**src/rtl/sd_arbiter.sv**
```systemverilog
// sd_arbiter: shares one storage-device port (command strobes, LBA, write
// FIFO, read FIFO) between two disk-controller requesters, A and B.
// Ownership is granted round-robin and never moves while a block read or
// write is still in flight; stalled transactions are aborted after TIMEOUT.
`timescale 1ns/1ps
module sd_arbiter #(
  parameter int LBA_W       = 13,
  parameter int BLOCK_WORDS = 256,
  parameter int TIMEOUT     = 2_000_000
) (
  input  logic             clk,
  input  logic             reset_n,

  // requester A
  input  logic             a_req,
  output logic             a_gnt,
  output logic             a_abort,
  input  logic [2:0]       a_dev_sel,
  input  logic [LBA_W-1:0] a_lba,
  input  logic             a_read,
  input  logic             a_write,
  output logic             a_ready,
  input  logic [15:0]      a_write_data,
  input  logic             a_write_enable,
  output logic             a_write_full,
  output logic [15:0]      a_read_data,
  input  logic             a_read_enable,
  output logic             a_read_empty,

  // requester B
  input  logic             b_req,
  output logic             b_gnt,
  output logic             b_abort,
  input  logic [2:0]       b_dev_sel,
  input  logic [LBA_W-1:0] b_lba,
  input  logic             b_read,
  input  logic             b_write,
  output logic             b_ready,
  input  logic [15:0]      b_write_data,
  input  logic             b_write_enable,
  output logic             b_write_full,
  output logic [15:0]      b_read_data,
  input  logic             b_read_enable,
  output logic             b_read_empty,

  // storage device and FIFOs
  output logic [2:0]       sd_dev_sel,
  output logic [LBA_W-1:0] sd_lba,
  output logic             sd_read,
  output logic             sd_write,
  input  logic             sd_ready,
  output logic [15:0]      sd_write_data,
  output logic             sd_write_enable,
  input  logic             sd_write_full,
  input  logic [15:0]      sd_read_data,
  output logic             sd_read_enable,
  input  logic             sd_read_empty
);

  localparam int CNT_W = $clog2(BLOCK_WORDS + 1);
  localparam int TMR_W = $clog2(TIMEOUT + 1);
  localparam logic [CNT_W-1:0] LAST_POP  = CNT_W'(BLOCK_WORDS - 1);
  localparam logic [TMR_W-1:0] LAST_TICK = TMR_W'(TIMEOUT - 1);

  typedef enum logic [1:0] {
    IDLE   = 2'd0,
    OWN    = 2'd1,
    FINISH = 2'd2
  } state_t;

  state_t            state;
  logic              last_b;     // 1: B held the device most recently
  logic              own_req;

  logic              pend_rd;
  logic [CNT_W-1:0]  pop_cnt;
  logic              pend_wr;
  logic              busy_seen;
  logic [TMR_W-1:0]  timer;

  logic              cmd_rd;
  logic              cmd_wr;
  logic              cmd_any;
  logic              pend_any;
  logic              counted_pop;
  logic              busy_set;
  logic              time_up;
  logic              release_ok;

  // Route the owner's command/FIFO signals to the device; idle port drives 0.
  always_comb begin
    // NOTE: every output of this block gets a default first so that no path
    // leaves a signal unassigned, which would otherwise infer a latch.
    sd_dev_sel      = '0;
    sd_lba          = '0;
    sd_read         = 1'b0;
    sd_write        = 1'b0;
    sd_write_data   = '0;
    sd_write_enable = 1'b0;
    sd_read_enable  = 1'b0;
    own_req         = 1'b0;
    if (a_gnt) begin
      sd_dev_sel      = a_dev_sel;
      sd_lba          = a_lba;
      sd_read         = a_read;
      sd_write        = a_write;
      sd_write_data   = a_write_data;
      sd_write_enable = a_write_enable;
      sd_read_enable  = a_read_enable;
      own_req         = a_req;
    end else if (b_gnt) begin
      sd_dev_sel      = b_dev_sel;
      sd_lba          = b_lba;
      sd_read         = b_read;
      sd_write        = b_write;
      sd_write_data   = b_write_data;
      sd_write_enable = b_write_enable;
      sd_read_enable  = b_read_enable;
      own_req         = b_req;
    end
  end

  // The owner sees the device directly; the other side sees a dead device.
  assign a_ready      = a_gnt & sd_ready;
  assign a_write_full = a_gnt ? sd_write_full : 1'b1;
  assign a_read_empty = a_gnt ? sd_read_empty : 1'b1;
  assign a_read_data  = a_gnt ? sd_read_data  : 16'h0000;
  assign b_ready      = b_gnt & sd_ready;
  assign b_write_full = b_gnt ? sd_write_full : 1'b1;
  assign b_read_empty = b_gnt ? sd_read_empty : 1'b1;
  assign b_read_data  = b_gnt ? sd_read_data  : 16'h0000;

  // Only strobes the device accepts (sd_ready high) start a tracked
  // transaction; the muxed strobes are already zero without a grant.
  assign cmd_rd      = sd_read  & sd_ready;
  assign cmd_wr      = sd_write & sd_ready;
  assign cmd_any     = cmd_rd | cmd_wr;
  assign pend_any    = pend_rd | pend_wr;
  assign counted_pop = pend_rd & sd_read_enable & ~sd_read_empty;
  assign busy_set    = pend_wr & ~busy_seen & ~sd_ready;
  assign time_up     = pend_any & ~cmd_any & ~counted_pop & ~busy_set &
                       (timer == LAST_TICK);
  // A strobe accepted this cycle also blocks a release.
  assign release_ok  = ~(pend_any | cmd_any);

  // Read tracking: a block read is done after BLOCK_WORDS non-empty pops.
  always_ff @(posedge clk or negedge reset_n) begin
    if (!reset_n) begin
      pend_rd <= 1'b0;
      pop_cnt <= '0;
    end else if (cmd_rd) begin
      // NOTE: state registers are always assigned with <= so every block
      // samples the pre-edge values, independent of evaluation order.
      pend_rd <= 1'b1;
      pop_cnt <= '0;
    end else if (time_up) begin
      pend_rd <= 1'b0;
      pop_cnt <= '0;
    end else if (counted_pop) begin
      if (pop_cnt == LAST_POP) begin
        pend_rd <= 1'b0;
        pop_cnt <= '0;
      end else begin
        pop_cnt <= pop_cnt + 1'b1;
      end
    end
  end

  // Write tracking: done once the device has gone busy and become ready again.
  always_ff @(posedge clk or negedge reset_n) begin
    if (!reset_n) begin
      pend_wr   <= 1'b0;
      busy_seen <= 1'b0;
    end else if (cmd_wr) begin
      pend_wr   <= 1'b1;
      busy_seen <= 1'b0;
    end else if (time_up) begin
      pend_wr   <= 1'b0;
      busy_seen <= 1'b0;
    end else if (busy_set) begin
      busy_seen <= 1'b1;
    end else if (pend_wr && busy_seen && sd_ready) begin
      pend_wr   <= 1'b0;
      busy_seen <= 1'b0;
    end
  end

  // Progress watchdog: counts idle cycles of a pending transaction and
  // raises a one-cycle abort to the owner when it expires.
  always_ff @(posedge clk or negedge reset_n) begin
    if (!reset_n) begin
      timer   <= '0;
      a_abort <= 1'b0;
      b_abort <= 1'b0;
    end else begin
      a_abort <= time_up & a_gnt;
      b_abort <= time_up & b_gnt;
      if (!pend_any || cmd_any || counted_pop || busy_set || time_up) begin
        timer <= '0;
      end else begin
        timer <= timer + 1'b1;
      end
    end
  end

  // Ownership FSM: round-robin grant, release only with nothing in flight.
  always_ff @(posedge clk or negedge reset_n) begin
    if (!reset_n) begin
      state  <= IDLE;
      a_gnt  <= 1'b0;
      b_gnt  <= 1'b0;
      last_b <= 1'b1;
    end else begin
      case (state)
        IDLE: begin
          if (a_req && (!b_req || last_b)) begin
            a_gnt <= 1'b1;
            state <= OWN;
          end else if (b_req) begin
            b_gnt <= 1'b1;
            state <= OWN;
          end
        end
        OWN: begin
          if (!own_req) begin
            if (release_ok) begin
              a_gnt  <= 1'b0;
              b_gnt  <= 1'b0;
              last_b <= b_gnt;
              state  <= IDLE;
            end else begin
              state  <= FINISH;
            end
          end
        end
        FINISH: begin
          if (release_ok) begin
            a_gnt  <= 1'b0;
            b_gnt  <= 1'b0;
            last_b <= b_gnt;
            state  <= IDLE;
          end
        end
        default: begin
          a_gnt <= 1'b0;
          b_gnt <= 1'b0;
          state <= IDLE;
        end
      endcase
    end
  end

endmodule
```
**config.mk**
```make
export PLATFORM = ihp-sg13g2
export DESIGN_NAME = sd_arbiter
export DESIGN_NICKNAME = d
export VERILOG_FILES = /design/src/rtl/sd_arbiter.sv
export SDC_FILE = /design/constraint.sdc
export NUM_CORES = 1
export LEC_CHECK = 0
export BUFFER_PORTS_ARGS = -buffer_cell sg13g2_buf_2
export CAP_MARGIN = 30
export CORE_UTILIZATION = 40
export CTS_CLUSTER_DIAMETER = 200
export DETAILED_ROUTE_END_ITERATION = 6
export PLACE_DENSITY = 0.84
export SLEW_MARGIN = 25
export SYNTH_ARGS = -nofsm -noshare
export SYNTH_HDL_FRONTEND = slang
export SYNTH_SLANG_ARGS = --single-unit
```
**constraint.sdc**
```tcl
create_clock -name clk -period 3.95 [get_ports clk]
set_clock_uncertainty 0.05 [all_clocks]
set_input_delay 0.5925 -clock clk [delete_from_list [all_inputs] [get_ports clk]]
set_output_delay 0.5925 -clock clk [all_outputs]
set_load 0.02 [all_outputs]
```
**ihp-sg13g2_excerpts/config.mk**
```make
# From ihp-sg13g2/config.mk (excerpt)
# A value set with ?= is a default, which the design's own settings replace.
export DONT_USE_CELLS += \
sg13g2_lgcp_1 \
sg13g2_sighold \
sg13g2_slgcp_1 \
sg13g2_dfrbp_2
export MIN_ROUTING_LAYER    ?= Metal2
export MAX_ROUTING_LAYER    ?= Metal5
```
**ihp-sg13g2_excerpts/tech.lef**
```lef
# From ihp-sg13g2/lef/sg13g2_tech.lef (excerpt)
LAYER Metal1
  TYPE ROUTING ;
  DIRECTION HORIZONTAL ;
  PITCH 0.42 ;
  WIDTH 0.16 ;
END Metal1
LAYER Metal2
  TYPE ROUTING ;
  DIRECTION VERTICAL ;
  PITCH 0.48 ;
  WIDTH 0.20 ;
END Metal2
LAYER Metal3
  TYPE ROUTING ;
  DIRECTION HORIZONTAL ;
  PITCH 0.42 ;
  WIDTH 0.20 ;
END Metal3
LAYER Metal4
  TYPE ROUTING ;
  DIRECTION VERTICAL ;
  PITCH 0.48 ;
  WIDTH 0.20 ;
END Metal4
LAYER Metal5
  TYPE ROUTING ;
  DIRECTION HORIZONTAL ;
  PITCH 0.42 ;
  WIDTH 0.20 ;
END Metal5
# From ihp-sg13g2/lef/sg13g2_stdcell.lef (excerpt)
SITE CoreSite
  CLASS CORE ;
  SIZE 0.48 BY 3.78 ;
END CoreSite
```
**ihp-sg13g2_excerpts/setRC.tcl**
```tcl
# From ihp-sg13g2/setRC.tcl (excerpt)
# kohm/um and pF/um, for estimates until the routed wires are extracted.
set_layer_rc -layer Metal2 -resistance 2.53519E-03 -capacitance 1.69121E-04
set_layer_rc -layer Metal3 -resistance 1.54329E-03 -capacitance 1.82832E-04
set_layer_rc -layer Metal4 -resistance 6.31424E-04 -capacitance 1.66454E-04
set_layer_rc -layer Metal5 -resistance 6.84051E-04 -capacitance 8.57431E-05
set_wire_rc -signal -resistance 2.07259E-03 -capacitance 1.73072E-04
set_wire_rc -clock -resistance 2.48603E-03 -capacitance 1.44812E-04
```
**ihp-sg13g2_excerpts/cells.lib**
```liberty
/* Excerpt of the cell library that the flow read, with its values unchanged. Cells: for some kinds
   of gate, the type with the most instances after synthesis of the first run. It also covers part
   of the worst setup path after synthesis of the first run. Delay tables are given for some arcs of
   that path, cut to the rows and columns near its slews and loads. Where several tables fit an
   arc's edges, the slowest sets its delay; tables that set no delay on this path are left out.
   Further tables are examples, with their first few index points only. Everything else is left out.
   */
/* ihp-sg13g2/lib/sg13g2_stdcell_typ_1p20V_25C.lib */
library (sg13g2_stdcell_typ_1p20V_25C) {
  delay_model : table_lookup;
  capacitive_load_unit (1,pf);
  leakage_power_unit : "1pW";
  time_unit : "1ns";
  voltage_unit : "1V";
  nom_temperature : 25;
  nom_voltage : 1.2;
  operating_conditions (sg13g2_stdcell_typ_1p20V_25C) {
    process : 1;
    temperature : 25;
    voltage : 1.2;
  }
  power_lut_template (POWER_7x7ds1) {
    variable_1 : input_transition_time;
    variable_2 : total_output_net_capacitance;
  }
  lu_table_template (TIMING_DELAY_7x7ds1) {
    variable_1 : input_net_transition;
    variable_2 : total_output_net_capacitance;
  }
  power_lut_template (passive_POWER_7x1ds1) {
    variable_1 : input_transition_time;
  }
  cell (sg13g2_a221oi_1) {
    area : 14.5152;
    pin (Y) {
      direction : "output";
      function : "!((A1*A2)+(B1*B2)+C1)";
      timing () {
        related_pin : "B1";
        timing_sense : negative_unate;
        timing_type : combinational;
        when : "(A1 * !A2 * B2 * !C1)";
        cell_rise (TIMING_DELAY_7x7ds1) {
          index_1 ("0.0186, 0.0966, 0.174");
          index_2 ("0.001, 0.0234");
          values ( \
            "0.0954356, 0.296232", \
            "0.122105, 0.32595", \
            "0.141586, 0.351917" \
          );
        }
      }
    }
    pin (A1) {
      direction : "input";
      capacitance : 0.00296655;
    }
    pin (A2) {
      direction : "input";
      capacitance : 0.00300247;
    }
    pin (B1) {
      direction : "input";
      capacitance : 0.00292453;
    }
    pin (B2) {
      direction : "input";
      capacitance : 0.00302059;
    }
    pin (C1) {
      direction : "input";
      capacitance : 0.0028559;
    }
  }
  cell (sg13g2_and2_1) {
    area : 9.072;
    cell_leakage_power : 137.61;
    pin (X) {
      direction : "output";
      function : "(A*B)";
      internal_power () {
        related_pin : "B";
        rise_power (POWER_7x7ds1) {
          index_1 ("0.0186, 0.0966, 0.174");
          index_2 ("0.001, 0.0234");
          values ( \
            "0.00794628, 0.00835555", \
            "0.00769558, 0.00806195", \
            "0.00764991, 0.00795531" \
          );
        }
      }
    }
    pin (A) {
      direction : "input";
      capacitance : 0.00254256;
    }
    pin (B) {
      direction : "input";
      capacitance : 0.00253612;
    }
  }
  cell (sg13g2_buf_1) {
    area : 7.2576;
    pin (X) {
      direction : "output";
      function : "A";
      timing () {
        related_pin : "A";
        timing_sense : positive_unate;
        timing_type : combinational;
        cell_rise (TIMING_DELAY_7x7ds1) {
          index_1 ("0.0186, 0.0966");
          index_2 ("0.001, 0.0234");
          values ( \
            "0.0497009, 0.115315", \
            "0.0829743, 0.149228" \
          );
        }
      }
    }
    pin (A) {
      direction : "input";
      capacitance : 0.00226339;
    }
  }
  cell (sg13g2_buf_4) {
    area : 14.5152;
    pin (X) {
      direction : "output";
      function : "A";
      timing () {
        related_pin : "A";
        timing_sense : positive_unate;
        timing_type : combinational;
        cell_rise (TIMING_DELAY_7x7ds1) {
          index_1 ("0.0186, 0.0966");
          index_2 ("0.001, 0.0936");
          values ( \
            "0.0708627, 0.146472", \
            "0.112562, 0.189354" \
          );
        }
      }
    }
    pin (A) {
      direction : "input";
      capacitance : 0.00370215;
    }
  }
  cell (sg13g2_buf_8) {
    area : 23.5872;
    pin (X) {
      direction : "output";
      function : "A";
      timing () {
        related_pin : "A";
        timing_sense : positive_unate;
        timing_type : combinational;
        cell_rise (TIMING_DELAY_7x7ds1) {
          index_1 ("0.0186, 0.0966");
          index_2 ("0.001, 0.1872, 0.312");
          values ( \
            "0.0558704, 0.128711, 0.172578", \
            "0.0936785, 0.167695, 0.211413" \
          );
        }
      }
    }
    pin (A) {
      direction : "input";
      capacitance : 0.00856578;
    }
  }
  cell (sg13g2_dfrbpq_1) {
    area : 48.9888;
    cell_leakage_power : 510.516;
    pin (Q) {
      direction : "output";
      function : "IQ";
    }
    pin (CLK) {
      direction : "input";
      capacitance : 0.00276968;
      internal_power () {
        rise_power (passive_POWER_7x1ds1) {
          index_1 ("0.0186, 0.0966");
          values ( \
            "0.0110468, 0.0106605" \
          );
        }
      }
    }
    pin (D) {
      direction : "input";
      capacitance : 0.00141962;
    }
    pin (RESET_B) {
      direction : "input";
      capacitance : 0.00508666;
    }
    ff (IQ,IQN) {
      clear : "RESET_B'";
      clocked_on : "CLK";
      next_state : "D";
    }
  }
  cell (sg13g2_inv_1) {
    area : 5.4432;
    cell_leakage_power : 63.0032;
    pin (Y) {
      direction : "output";
      function : "!(A)";
    }
    pin (A) {
      direction : "input";
      capacitance : 0.00286745;
    }
  }
  cell (sg13g2_nand3b_1) {
    area : 12.7008;
    pin (Y) {
      direction : "output";
      function : "!(!A_N*B*C)";
      timing () {
        related_pin : "A_N";
        timing_sense : positive_unate;
        timing_type : combinational;
        cell_rise (TIMING_DELAY_7x7ds1) {
          index_1 ("0.174, 0.3294");
          index_2 ("0.001, 0.0234");
          values ( \
            "0.109583, 0.17525", \
            "0.139806, 0.207043" \
          );
        }
      }
    }
    pin (A_N) {
      direction : "input";
      capacitance : 0.00222256;
    }
    pin (B) {
      direction : "input";
      capacitance : 0.00297309;
    }
    pin (C) {
      direction : "input";
      capacitance : 0.00298984;
    }
  }
  cell (sg13g2_nor2_1) {
    area : 7.2576;
    cell_leakage_power : 82.9235;
    pin (Y) {
      direction : "output";
      function : "!(A+B)";
      timing () {
        related_pin : "A";
        timing_sense : negative_unate;
        timing_type : combinational;
        cell_fall (TIMING_DELAY_7x7ds1) {
          index_1 ("0.0186, 0.0966, 0.174");
          index_2 ("0.001, 0.0234, 0.039");
          values ( \
            "0.025147, 0.0766595, 0.111257", \
            "0.0514367, 0.123247, 0.160424", \
            "0.0665129, 0.158645, 0.202051" \
          );
        }
      }
    }
    pin (A) {
      direction : "input";
      capacitance : 0.00304068;
    }
    pin (B) {
      direction : "input";
      capacitance : 0.00291906;
    }
  }
  cell (sg13g2_o21ai_1) {
    area : 9.072;
    pin (Y) {
      direction : "output";
      function : "!((A1+A2)*B1)";
      timing () {
        related_pin : "A1";
        timing_sense : negative_unate;
        timing_type : combinational;
        cell_fall (TIMING_DELAY_7x7ds1) {
          index_1 ("0.0186, 0.0966");
          index_2 ("0.001, 0.0234");
          values ( \
            "0.0463427, 0.141384", \
            "0.0732122, 0.176555" \
          );
        }
      }
    }
    pin (A1) {
      direction : "input";
      capacitance : 0.00337155;
    }
    pin (A2) {
      direction : "input";
      capacitance : 0.0033406;
    }
    pin (B1) {
      direction : "input";
      capacitance : 0.00320963;
    }
  }
}
```
== After elaboration in Yosys (flattened, before gate mapping) ==
Cells that the tools add are included.
W data, S select, Z words.
Cells by class
  add/subtract/negate cells: 2
  equal/unequal tests: 11
  mux-type cells: 56
  bitwise operators: 23
  reductions and logical operators: 22
Operators by type and width (number)
  $mux W16: 4
  $mux W9: 4
  $mux W1: 34
  $mux W13: 2
  $add A21 B1 Y21 const B: 1
  $eq A21 B21 Y1 const B: 1
  $mux W21: 1
  $and A1 B1 Y1: 14
  $mux W2: 5
  $ne A2 B2 Y1 const B: 5
  $add A9 B1 Y9 const B: 1
  $eq A9 B8 Y1 const B: 1
  $reduce_bool A3 Y1: 3
  $reduce_and A2 Y1: 4
  $mux W3: 2
  $not A1 Y1: 6
  $pmux W1 S3: 2
  $pmux W2 S3: 1
  $reduce_and A3 Y1: 2
  $logic_or A1 B1 Y1: 5
  $reduce_bool A4 Y1: 1
  $logic_and A1 B1 Y1: 3
  $ne A3 B2 Y1 const B: 1
  $ne A3 B3 Y1 const B: 1
  7 further kinds: 10
Storage, ports and cells
  flip-flop bits (word level): 40
  input port bits: 95

== Depth between registers and ports, before layout ==
Gate-level depths: netlist of the first run.
  depth after elaboration: 11
  depth in mapped cells: 8
  gate-level depth less buffers: 5

== Worst setup path after synthesis of the first run ==
No wires, ideal clock.
  path kind: input port to flip-flop
  start: in b_read
  end: reg timer[12]
  setup time: 0.120 ns
  arrival: 1.426 ns
  setup slack: 2.353 ns
  cell stages on the path: 8
  path buffers: 3
  cells stage by stage: o21ai_1 -> a221oi_1 -> nand3b_1 -> buf_1 -> nand2b_1 -> buf_4 -> buf_8 -> nor2_1
On the way
  word-level cells in the longest chain between the ends: 11
  elaborated cells on any way between the ends: 14
  those cells by class: 3 x mux; 7 x bitwise; 4 x reduce/logical
RTL lines
  from (decl): line 36  | input logic b_read,
  $mux W1 (*): line 111  | end else if (b_gnt) begin
  $mux W1 (*): line 102  | if (a_gnt) begin
  $and A1 B1 Y1 (*): line 135  | assign cmd_rd = sd_read & sd_ready;
  $or A1 B1 Y1 (*): line 137  | assign cmd_any = cmd_rd | cmd_wr;
  $not A1 Y1: line 141  | assign time_up = pend_any & ~cmd_any & ~counted_pop & ~busy_set &
  $and A1 B1 Y1 (4 in a row): line 141
  $logic_or A1 B1 Y1 (*): line 198  | if (!pend_any || cmd_any || counted_pop || busy_set || time_up) begin
  $mux W21 (*): line 198
  to (signal assigned): line 201  | timer <= timer + 1'b1;
  to (decl): line 79  | logic [TMR_W-1:0] timer;
Mark *: on every way between the ends. The rest lies on a longest branch, timed or not.
A chain may end at the register's enable or synchronous reset.

== Worst setup path after layout of the first run ==
  start: reg b_gnt
  end: out sd_lba[6]
On the way
  word-level cells in the longest chain between the ends: 2
RTL lines
  from (decl): line 32  | output logic b_gnt,
  from (signal assigned): line 211  | b_gnt <= 1'b0;
  from (signal assigned): line 220  | b_gnt <= 1'b1;
  from (signal assigned): line 228  | b_gnt <= 1'b0;
  $mux W13: line 111
  $mux W13: line 102
  to (decl): line 48  | output logic [LBA_W-1:0] sd_lba,
No other way between the ends.

== Cells and area after synthesis of the first run, for the excerpt's cell types ==
Instances and area
  inv_1: number 46, area of all instances 250.4 um^2
  dfrbpq_1: number 40, area of all instances 1959.6 um^2
  and2_1: number 40, area of all instances 362.9 um^2
  nor2_1: number 39, area of all instances 283.0 um^2
  buf_1: number 14, area of all instances 101.6 um^2
  o21ai_1: number 12, area of all instances 108.9 um^2
  nand3b_1: number 3, area of all instances 38.1 um^2
  a221oi_1: number 2, area of all instances 29.0 um^2
  buf_8: number 1, area of all instances 23.6 um^2
  buf_4: number 1, area of all instances 14.5 um^2
  types not in the excerpt (19): number 137, area of all instances 1497.4 um^2
  all cells: number 335, area of all instances 4669.0 um^2

== Cell delays on the worst setup path before layout of the first run ==
No wires, ideal clock.
Start of the path
  path kind: input port to flip-flop
  input arrival: 0.5925 ns
Arcs
  o21ai_1: arc A1->Y, transitions rise->fall, input transition 0.0000 ns, output load 0.0029 pF, cell delay 0.0480 ns
  a221oi_1: arc B1->Y, transitions fall->rise, input transition 0.0540 ns, output load 0.0135 pF, cell delay 0.2206 ns
  nand3b_1: arc A_N->Y, transitions rise->rise, input transition 0.2364 ns, output load 0.0023 pF, cell delay 0.1255 ns
  buf_1: arc A->X, transitions rise->rise, input transition 0.0358 ns, output load 0.0217 pF, cell delay 0.1178 ns
  nand2b_1: arc A_N->Y, transitions rise->rise, input transition 0.0970 ns, output load 0.0039 pF, cell delay 0.0940 ns
  buf_4: arc A->X, transitions rise->rise, input transition 0.0532 ns, output load 0.0327 pF, cell delay 0.1155 ns
  buf_8: arc A->X, transitions rise->rise, input transition 0.0504 ns, output load 0.0301 pF, cell delay 0.0827 ns
  nor2_1: arc A->Y, transitions rise->fall, input transition 0.0298 ns, output load 0.0014 pF, cell delay 0.0300 ns
At the end point
  arrival: 1.4265 ns
  data required time: 3.7796 ns
  setup slack: 2.3532 ns

==> impl_metrics.csv, run 1 <==
group,metric,value,unit
outcome,status,"complete, no violations",
route,drtAntennaViolNets,0,
place,portBuffers,172,
cts,numCtsBuffers,9,
sta,slew_viol_final,0,
cts,post-cts-setup-buffers,0,
grt,grt_pass1_vias,2817,
cells_and_area,final_cell_mix,"buf_2, inv_1, and2_1, dfrbpq_1, nor2_1",
cts,clockBufferDepth,2,
sta,tightest_slew,0.3624,ns
critical_path,startpoint_type,"flip-flop",
critical_path,critical_path_required,3.31,ns
power_and_ir_drop,p_leak,347.2,nW
grt,grt-ovfl-total,0,
worst_hold_path,worstHoldStart,"pop_cnt[8]$_DFFE_PN0P_",
cells_and_area,layout_commonest_cell,"buf_2",
sta,min_period,2.033,ns
cells_and_area,syn2layout_area_growth,37.06,%
cts,clock-sinks,40,
worst_hold_path,hold_class,"reg -> reg",
route,vias_per_cell,5.670,
cells_and_area,final_util,0.5625,
sta,finalCritPeriodShare,0.5147,
critical_path,crit_path_frequent_cell,"buf_1",
power_and_ir_drop,ir_drop,3.022,mV
sta,setup_slack,1.917,ns
critical_path,startpoint,"b_gnt$_DFFE_PN0P_",
cells_and_area,layout-drive-gt1-share,0.3486,
cts,cts_tree,"built",
floorplan,io_pins,173,
route,drc,0,
cells_and_area,antenna_cells,0,
cts,htreeDepth,3,
power_and_ir_drop,powerDensity,261.1,nW/um^2
floorplan,n_tap_cell,0,
place,post_dp_cell_area,6271,sq um
power_and_ir_drop,power.total,1.671,mW
grt,grt_pass1_wl,19570,um
logic_synthesis,ys_types,29,
sta,tns,0,ns
cells_and_area,finalInstanceArea,6401,sq um
run,cap_violations,0,
critical_path,slowest_stage,"nor2b_1",
route,routedWlPerCell,26.03,um
sta,drv_fanout,0,
floorplan,core_area,11380,sq um
logic_synthesis,syn_inst,335,
grt,grt_max_degree,9,
sta,hold_violations,0,
critical_path,cp_max_fo,8,
place,dpl.hpwl,11810,um
grt,grtUsageTotal,0.08651,
critical_path,end_kind,"output port",
critical_path,r2r-start,"a_gnt$_DFFE_PN0P_",
route,drt-total-wl,13670,um
place,preCtsSetupSlack,1.961,ns
cts,clk_latency,0.23,ns
critical_path,worst_path_largest_cell_delay,0.27,ns
floorplan,dieArea,20460,sq um
sta,rsz0062_at_grt,"false",
sta,fmax,491.8,MHz
route,first_pass_iters,4,
floorplan,die_h,143.1,um
route,drt_iter0_drc,151,
cts,cts_resized,0,
place,routabilityCongestion,0.5104,
logic_synthesis,ys_seq_area_frac,0.4197,
cts,clkSlewWorstSetupHoldPaths,0.04,ns
critical_path,crit_chain,"nor2b_1, buf_1, buf_1, a22oi_1, inv_1, buf_2",
cts,cts-root-buf,"buf_4",
grt,antenna_found_initial,0,
floorplan,row_count,28,
cts,ctsHoldBuffers,0,
logic_synthesis,syn-num-nets,430,
critical_path,arrival,1.39,ns
logic_synthesis,syn-cell-area,4670,sq um
floorplan,die_w,143.1,um
logic_synthesis,yosys_warnings,1,
critical_path,worst-r2r-setup-slack,2.15,ns
floorplan,start_util,0.4104,
sta,setup_viol,0,
logic_synthesis,ys_ff_latch,40,
sta,maxSlewHeadroom,0.8555,
cells_and_area,final_nets,622,
route,num_vias,2977,
critical_path,path_class,"reg -> out",
logic_synthesis,syn_avg_cell_area,13.94,sq um
worst paths after layout:
check	cells past startpoint	endpoint
max in group asynchronous	5	pop_cnt[6]$_DFFE_PN0P_
min in group asynchronous	1	timer[18]$_DFF_PN0_
setup reg to reg	8	timer[15]$_DFF_PN0_
setup / recovery	6	sd_lba[6]
hold reg to reg	2	pop_cnt[8]$_DFFE_PN0P_
hold / removal	2	pop_cnt[8]$_DFFE_PN0P_
state kept, by name (all words and copies together), names as in the netlist:
name       cells
pend_rd        1
pop_cnt        9
state          2
busy_seen      1
pend_wr        1
timer         21
b_gnt          1
b_abort        1
a_gnt          1
a_abort        1
last_b         1
cell families (layout without fill, tap and decap cells):
| kind of cell | count (synthesis) | after routing | share of synthesized area |
|---|---|---|---|
| buf+inv | 63 | 253 | 0.08549 |
| xor+xnor | 27 | 27 | 0.08394 |
| simple gates | 150 | 150 | 0.2825 |
| flops | 40 | 40 | 0.4197 |
| compound gates | 53 | 53 | 0.1206 |
| mux | 2 | 2 | 0.007772 |
through the flow:
stage               hold slack (ns)  std cells
finish                       0.2296        525
CTS                          0.2307        525
global route                 0.2540        525
global placement             0.2155        516
detailed placement           0.2176        516
floorplan                    0.2004        335
final cells by class:
cell class	instances	area, sq um
fillers	654	4979
flip-flops and latches	40	1960
repair buffers	198	1749
inverters	46	250.4
clock buffers	9	130.6
multi-input cells	232	2312
synthesized netlist by cell type:
| cell | instances | area, sq um |
|---|---|---|
| inv_1 | 46 | 250.4 |
| and2_1 | 40 | 362.9 |
| dfrbpq_1 | 40 | 1960 |
| nor2_1 | 39 | 283.0 |
| a22oi_1 | 33 | 358.0 |
| xor2_1 | 19 | 275.8 |
| nand3_1 | 15 | 136.1 |
| buf_1 | 14 | 101.6 |
| nand2_1 | 13 | 94.35 |
| o21ai_1 | 12 | 108.9 |
| nand2b_1 | 10 | 90.72 |
| nand4_1 | 9 | 97.98 |
| xnor2_1 | 8 | 116.1 |
| nor4_1 | 6 | 65.32 |
| nor3_1 | 5 | 45.36 |
| nor2b_1 | 4 | 36.29 |
| a21oi_1 | 3 | 27.22 |
| nand3b_1 | 3 | 38.10 |
| or2_1 | 3 | 27.22 |
| a21o_1 | 2 | 25.40 |
| a221oi_1 | 2 | 29.03 |
| mux2_1 | 2 | 36.29 |
| a21oi_2 | 1 | 14.52 |
| and3_1 | 1 | 12.70 |
| buf_2 | 1 | 9.072 |
| buf_4 | 1 | 14.52 |
| buf_8 | 1 | 23.59 |
| nor3_2 | 1 | 16.33 |
| or3_1 | 1 | 12.70 |
worst max-delay path, delay by kind of cell (launching register included):
kind,cells,cell delay [ns]
buf+inv,4,0.56
simple gates,1,0.27
flops,1,0.23
compound gates,1,0.11
layer usage:
| metal | GRT usage | vias up | wire length (um) |
|---|---|---|---|
| Metal5 | 0 | - | 0 |
| Metal4 | 0 | 0 | 638 |
| Metal3 | 0.1363 | 105 | 6513 |
| Metal2 | 0.2192 | 1353 | 6514 |
| Metal1 | - | 1519 | - |
power by group:
group	switching (mW)	internal, mW	total [mW]
sequential	0.0382	0.632	0.671
clock	0.0828	0.0833	0.166
combinational	0.511	0.323	0.834
Note: power is estimated with default switching activity, not from simulation.
==> run 2: changes to the inputs <==
--- a/config.mk
+++ b/config.mk
@@ -5,6 +5,7 @@
 export SDC_FILE = /design/constraint.sdc
 export NUM_CORES = 1
 export LEC_CHECK = 0
+export ABC_AREA = 1
 export BUFFER_PORTS_ARGS = -buffer_cell sg13g2_buf_2
 export CAP_MARGIN = 30
 export CORE_UTILIZATION = 40
==> constraint.sdc (replaced) <==
create_clock -name clk -period 2 [get_ports clk]
set_clock_uncertainty 0.05 [all_clocks]
set_input_delay 0.3 -clock clk [delete_from_list [all_inputs] [get_ports clk]]
set_output_delay 0.3 -clock clk [all_outputs]
set_load 0.02 [all_outputs]
==> impl_metrics.csv, run 2 <==
group,metric,value,unit
grt,grt_pass1_wl,20040,um
cts,clockBufferDepth,2,
cells_and_area,syn2layout_area_growth,40.46,%
logic_synthesis,synthMuxAreaShare,0,
logic_synthesis,ys_seq_area_frac,0.4122,
sta,rsz0062_at_grt,"true",
logic_synthesis,ys_ff_latch,40,
route,drt_iter0_drc,218,
logic_synthesis,syn-cell-area,4754,sq um
run,cap_violations,0,
cts,clk_latency,0.22,ns
floorplan,io_pins,173,
power_and_ir_drop,powerDensity,435.3,nW/um^2
critical_path,path_depth,15,
cells_and_area,finalInstanceArea,6677,sq um
grt,grt_pass1_vias,2926,
critical_path,crit_path_frequent_cell,"buf_1",
logic_synthesis,ys.flop_type,"dfrbpq_1",
floorplan,row_count,28,
critical_path,rr_worst_depth,15,
sta,slew_viol_final,0,
cts,cts_tree,"built",
cts,clock-sinks,40,
power_and_ir_drop,ir_drop,7.607,mV
grt,antenna_found_initial,0,
cells_and_area,reg.largest.list,"timer: 21 flops, pop_cnt: 9 flops, state: 2 flops",
grt,grtUsageTotal,0.08396,
cells_and_area,largest_register_ffs,21,
power_and_ir_drop,comb_power_share,0.440,
cells_and_area,final_util,0.5815,
critical_path,startpoint,"timer[0]$_DFF_PN0_",
critical_path,slowest_stage,"dfrbpq_2",
sta,fmax,534.0,MHz
logic_synthesis,yosysMostFrequentCell,"inv_1",
sta,tns,0,ns
power_and_ir_drop,clock_power_share,0.114,
cts,cts-root-buf,"buf_4",
logic_synthesis,synth_top_area_frac,0.4122,
cells_and_area,final_nets,718,
cells_and_area,layout_commonest_cell,"buf_2",
power_and_ir_drop,p_switching,1.038,mW
logic_synthesis,synth_comb_area_leader,"simple AND/OR/NAND/NOR gates",
logic_synthesis,synthSimpleGateAreaFrac,0.3370,
place,dpl.hpwl,11500,um
floorplan,die_h,144.0,um
floorplan,core_area,11480,sq um
floorplan,dieArea,20740,sq um
power_and_ir_drop,switching_share,0.3570,
critical_path,critPathCapture,"timer[13]$_DFF_PN0_",
place,portBuffers,172,
outcome,status,"complete, no violations",
power_and_ir_drop,p_leak,331.3,nW
critical_path,startpoint_type,"flip-flop",
critical_path,path_class,"reg -> reg",
critical_path,cp_max_fo,4,
power_and_ir_drop,p_seq_frac,0.446,
sta,tightest_slew,0.3185,ns
cts,clkSlewWorstSetupHoldPaths,0.04,ns
place,placed_cells,594,
route,drc,0,
sta,setup_viol,0,
critical_path,crit_family,"simple AND/OR/NAND/NOR gates",
grt,grt-ovfl-total,0,
critical_path,worstPathBufferInverterCount,8,
sta,finalCritPeriodShare,0.9364,
cts,ctsHoldBuffers,0,
cells_and_area,fin_cells,621,
worst_hold_path,hold_class,"reg -> reg",
logic_synthesis,synth_area_leaders,"dfrbpq_1, nand2_1, inv_1",
cts,numCtsBuffers,9,
place,routabilityCongestion,0.6319,
logic_synthesis,synth_common_cells,"inv_1, nand2_1, nor2_1",
logic_synthesis,synthXorXnorAreaFrac,0.009161,
critical_path,worst_path_largest_cell_delay,0.20,ns
floorplan,n_tap_cell,0,
logic_synthesis,synth-compound-area-share,0.09922,
logic_synthesis,ys_types,26,
critical_path,worst-r2r-setup-slack,0.13,ns
route,vias_per_cell,5.169,
floorplan,start_util,0.4140,
route,drt-total-wl,13620,um
place,post_dp_cell_area,6403,sq um
critical_path,arrival,1.93,ns
sta,min_period,1.873,ns
critical_path,r2r_end,"timer[13]$_DFF_PN0_",
power_and_ir_drop,power.total,2.906,mW
critical_path,critical_path_required,2.06,ns
critical_path,end_kind,"flip-flop",
sta,maxSlewHeadroom,0.8730,
sta,drv_fanout,0,
logic_synthesis,syn-num-nets,504,
sta,setup_slack,0.1272,ns
sta,hold_violations,0,
logic_synthesis,syn_inst,409,
cells_and_area,top_register,"timer",
route,routedWlPerCell,21.93,um
logic_synthesis,yosys_warnings,1,
cells_and_area,antenna_cells,0,
route,num_vias,3210,
critical_path,r2r-start,"timer[0]$_DFF_PN0_",
logic_synthesis,yosysTopAreaCell,"dfrbpq_1",
cells_and_area,final_cell_mix,"buf_2, inv_1, nand2_1",
cts,htreeDepth,3,
route,first_pass_iters,4,
logic_synthesis,syn_avg_cell_area,11.62,sq um
power_and_ir_drop,intPower,1.868,mW
place,preCtsSetupSlack,0.08699,ns
sta,hold_slack,0.2173,ns
floorplan,die_w,144.0,um
route,drtAntennaViolNets,0,
cells_and_area,layout-drive-gt1-share,0.3140,
grt,grt_max_degree,9,
critical_path,crit_chain,"nand2_2, nor3_2, nand4_1, nor3_2, nand4_1, nor3_2, buf_1, buf_1, buf_1, buf_1, buf_1, buf_1, buf_1, buf_1, nor3_1",
-- run 2: power groups by stage --
| stage | combinational, mW | sequential (mW) | clock, mW |
|---|---|---|---|
| after CTS | 1.27 | 1.29 | 0.341 |
| final | 1.28 | 1.30 | 0.331 |
| after detailed placement | 1.26 | 1.31 | 0 |
| after global routing | 1.39 | 1.31 | 0.375 |
| after floorplan | 0.732 | 1.30 | 0 |
| after global placement | 1.23 | 1.30 | 0 |
-- run 2: metal layers --
| metal | wire, um | global-route usage | vias to the layer above |
|---|---|---|---|
| Metal1 | - | - | 1688 |
| Metal2 | 7208 | 0.2240 | 1427 |
| Metal3 | 5726 | 0.1244 | 93 |
| Metal4 | 677 | 0 | 2 |
| Metal5 | 4 | 0 | - |
-- run 2: layout make-up --
| cell class | count | area (sq um) |
|---|---|---|
| Multi-Input combinational cell | 250 | 2125 |
| Fill cell | 672 | 4805 |
| Sequential cell | 40 | 1961 |
| Timing Repair Buffer | 216 | 1882 |
| Clock buffer | 9 | 130.6 |
| Inverter | 106 | 578.8 |
-- run 2: what timing repair did --
action,4_1_cts,5_1_grt
gates resized for setup,0,5
setup endpoints to repair,0,15
setup buffers,0,18
-- run 2: kinds of logic after synthesis --
group / after synthesis
buffers and inverters: 119
AND/OR/NAND/NOR: 196
AO/OA/AOI/OAI: 51
XOR/XNOR: 3
flip-flops: 40
-- run 2: worst register-to-register path: stages (launching register included) --
cell and delay [ns]:
dfrbpq_2 0.20, nand2_2 0.07, nor3_2 0.15, nand4_1 0.18, nor3_2 0.15, nand4_1 0.18
nor3_2 0.16, buf_1 0.10, buf_1 0.07, buf_1 0.07, buf_1 0.06, buf_1 0.06
buf_1 0.07, buf_1 0.07, buf_1 0.07, nor3_1 0.04
-- run 2: worst min-delay path by stage --
| stage | startpoint | slack (ns) | cells after the start | end |
|---|---|---|---|---|
| global placement | timer[0]$_DFF_PN0_ | 0.22 | 1 | timer[0]$_DFF_PN0_ |
| detailed placement | pop_cnt[7]$_DFFE_PN0P_ | 0.22 | 2 | pop_cnt[7]$_DFFE_PN0P_ |
| finish | timer[0]$_DFF_PN0_ | 0.22 | 1 | timer[0]$_DFF_PN0_ |
| global route | reset_n | 0.23 | 1 | timer[19]$_DFF_PN0_ |
| floorplan | pop_cnt[8]$_DFFE_PN0P_ | 0.21 | 2 | pop_cnt[8]$_DFFE_PN0P_ |
| CTS | reset_n | 0.24 | 1 | timer[19]$_DFF_PN0_ |
==> run 3: changes to the inputs <==
--- a/config.mk
+++ b/config.mk
@@ -8,6 +8,7 @@
 export ABC_AREA = 1
 export BUFFER_PORTS_ARGS = -buffer_cell sg13g2_buf_2
 export CAP_MARGIN = 30
+export CORE_MARGIN = 22
 export CORE_UTILIZATION = 40
 export CTS_CLUSTER_DIAMETER = 200
 export DETAILED_ROUTE_END_ITERATION = 6
==> impl_metrics.csv, run 3 (synthesis results as in run 2) <==
group,metric,value,unit
cts,cts-root-buf,"buf_4",
grt,grt_pass1_wl,20360,um
floorplan,row_count,28,
cells_and_area,layout_commonest_cell,"buf_2",
route,drt-total-wl,14230,um
critical_path,crit_chain,"nand2_2, nor3_2, nand4_1, nor3_2, nand4_1, nor3_2, nand3_1, buf_4, nor3_2, nand2_2, nand2b_2, nor2b_2",
critical_path,cp_max_fo,4,
cells_and_area,antenna_cells,0,
floorplan,start_util,0.4140,
cts,clk_latency,0.22,ns
cells_and_area,reg.largest.list,"timer: 21 flops, pop_cnt: 9 flops, state: 2 flops",
cts,clockBufferDepth,2,
floorplan,core_area,11480,sq um
sta,hold_violations,0,
route,wl_metal4,367,um
route,num_vias,3124,
critical_path,crit_path_frequent_cell,"nor3_2",
cells_and_area,top_register,"timer",
critical_path,arrival,1.93,ns
outcome,status,"complete, no violations",
cells_and_area,syn2layout_area_growth,38.32,%
power_and_ir_drop,ir_drop,16.01,mV
power_and_ir_drop,power.total,2.910,mW
sta,tns,0,ns
sta,setup_viol,0,
cells_and_area,final_nets,703,
place,portBuffers,172,
sta,slew_viol_final,0,
cells_and_area,fillerInstances,652,
route,wl_metal3,6190,um
power_and_ir_drop,p_leak,343.2,nW
grt,grtUsageTotal,0.07867,
critical_path,rr_worst_depth,12,
critical_path,r2r_end,"timer[20]$_DFF_PN0_",
worst_hold_path,hold-path-endpoint,"timer[0]$_DFF_PN0_",
route,drtAntennaViolNets,0,
cells_and_area,final_cell_mix,"buf_2, inv_1, nand2_1",
sta,fmax,533.2,MHz
sta,drv_fanout,0,
place,routabilityCongestion,0.6505,
critical_path,path_class,"reg -> reg",
sta,tightest_slew,0.2711,ns
grt,antenna_found_initial,0,
worst_hold_path,min_path_cells,1,
cts,cts_tree,"built",
critical_path,worstPathBufferInverterCount,1,
critical_path,worst_path_largest_cell_delay,0.21,ns
cts,clkSlewWorstSetupHoldPaths,0.04,ns
critical_path,r2r-start,"timer[0]$_DFF_PN0_",
grt,grt_max_degree,9,
worst_hold_path,worstHoldStart,"timer[0]$_DFF_PN0_",
run,cap_violations,0,
cts,clock-sinks,40,
route,routedWlPerCell,23.49,um
worst_hold_path,hold_class,"reg -> reg",
cells_and_area,layout-drive-gt1-share,0.3234,
floorplan,dieArea,23410,sq um
critical_path,slowest_stage,"nand4_1",
grt,grt_pass1_vias,2871,
cells_and_area,largest_register_ffs,21,
sta,rsz0062_at_grt,"true",
critical_path,startpoint_type,"flip-flop",
critical_path,critical_path_required,2.05,ns
sta,maxSlewHeadroom,0.8919,
power_and_ir_drop,powerDensity,442.6,nW/um^2
critical_path,worst-r2r-setup-slack,0.12,ns
place,dpl.hpwl,12470,um
cts,numCtsBuffers,9,
grt,grt-ovfl-total,0,
sta,min_period,1.875,ns
floorplan,die_w,153.0,um
route,wl_metal2,7675,um
floorplan,n_tap_cell,0,
route,drt_iter0_drc,130,
critical_path,crit_family,"simple AND/OR/NAND/NOR gates",
sta,finalCritPeriodShare,0.9377,
cts,htreeDepth,3,
route,vias_per_cell,5.155,
critical_path,end_kind,"flip-flop",
route,drc,0,
floorplan,io_pins,173,
floorplan,die_h,153.0,um
route,first_pass_iters,4,
run 3: metal layers:
metal,part of all wire,GRT usage,vias up
Metal1,-,-,1658
Metal2,0.54,0.2090,1381
Metal3,0.43,0.1169,85
Metal4,0.026,0,0
Metal5,0,0,-
run 3: final cells by class:
cell class | count | area [sq um] | area share
flip-flops and latches | 40 | 1961 | 0.2983
multi-input cells | 250 | 2125 | 0.3231
clock buffers | 9 | 130.6 | 0.01987
inverters | 106 | 578.8 | 0.08802
repair buffers | 201 | 1780 | 0.2707
run 3: metrics by stage:
step                      setup WS (ns)  hold WS (ns)  cells  utilization  cell area (sq um)
final                            0.1246        0.2309    606       0.5727               6575
after global placement           0.2402        0.2207    594       0.5577               6403
after global routing           -0.02739        0.2234    606       0.5727               6575
after detailed placement         0.1078        0.2214    594       0.5577               6403
after floorplan                  0.2457        0.2069    409            -               4754
after CTS                       0.04520        0.2348    603       0.5694               6537
run 3: timing repair:
item | 4_1_cts | 5_1_grt
gates resized for setup | 1 | 4
setup endpoints to repair | 6 | 26
setup buffers | 0 | 3
hold buffers | 0 | 0
pin swaps | 0 | 2
endpoints found under the hold margin | 0 | 0
gates cloned | 0 | 0
run 3: report_power, final:
group | internal (mW) | total [mW] | switching [mW]
logic | 0.457 | 1.28 | 0.820
registers | 1.24 | 1.30 | 0.0543
clock network | 0.165 | 0.334 | 0.169
run 3: worst max-delay path by stage:
stage,to,depth (start not counted),startpoint
after floorplan,timer[10]$_DFF_PN0_,15,a_gnt$_DFFE_PN0P_
after global placement,timer[20]$_DFF_PN0_,11,timer[0]$_DFF_PN0_
after detailed placement,timer[20]$_DFF_PN0_,11,timer[0]$_DFF_PN0_
after CTS,sd_write_data[3],9,b_gnt$_DFFE_PN0P_
after global routing,timer[20]$_DFF_PN0_,12,timer[0]$_DFF_PN0_
final,timer[20]$_DFF_PN0_,12,timer[0]$_DFF_PN0_
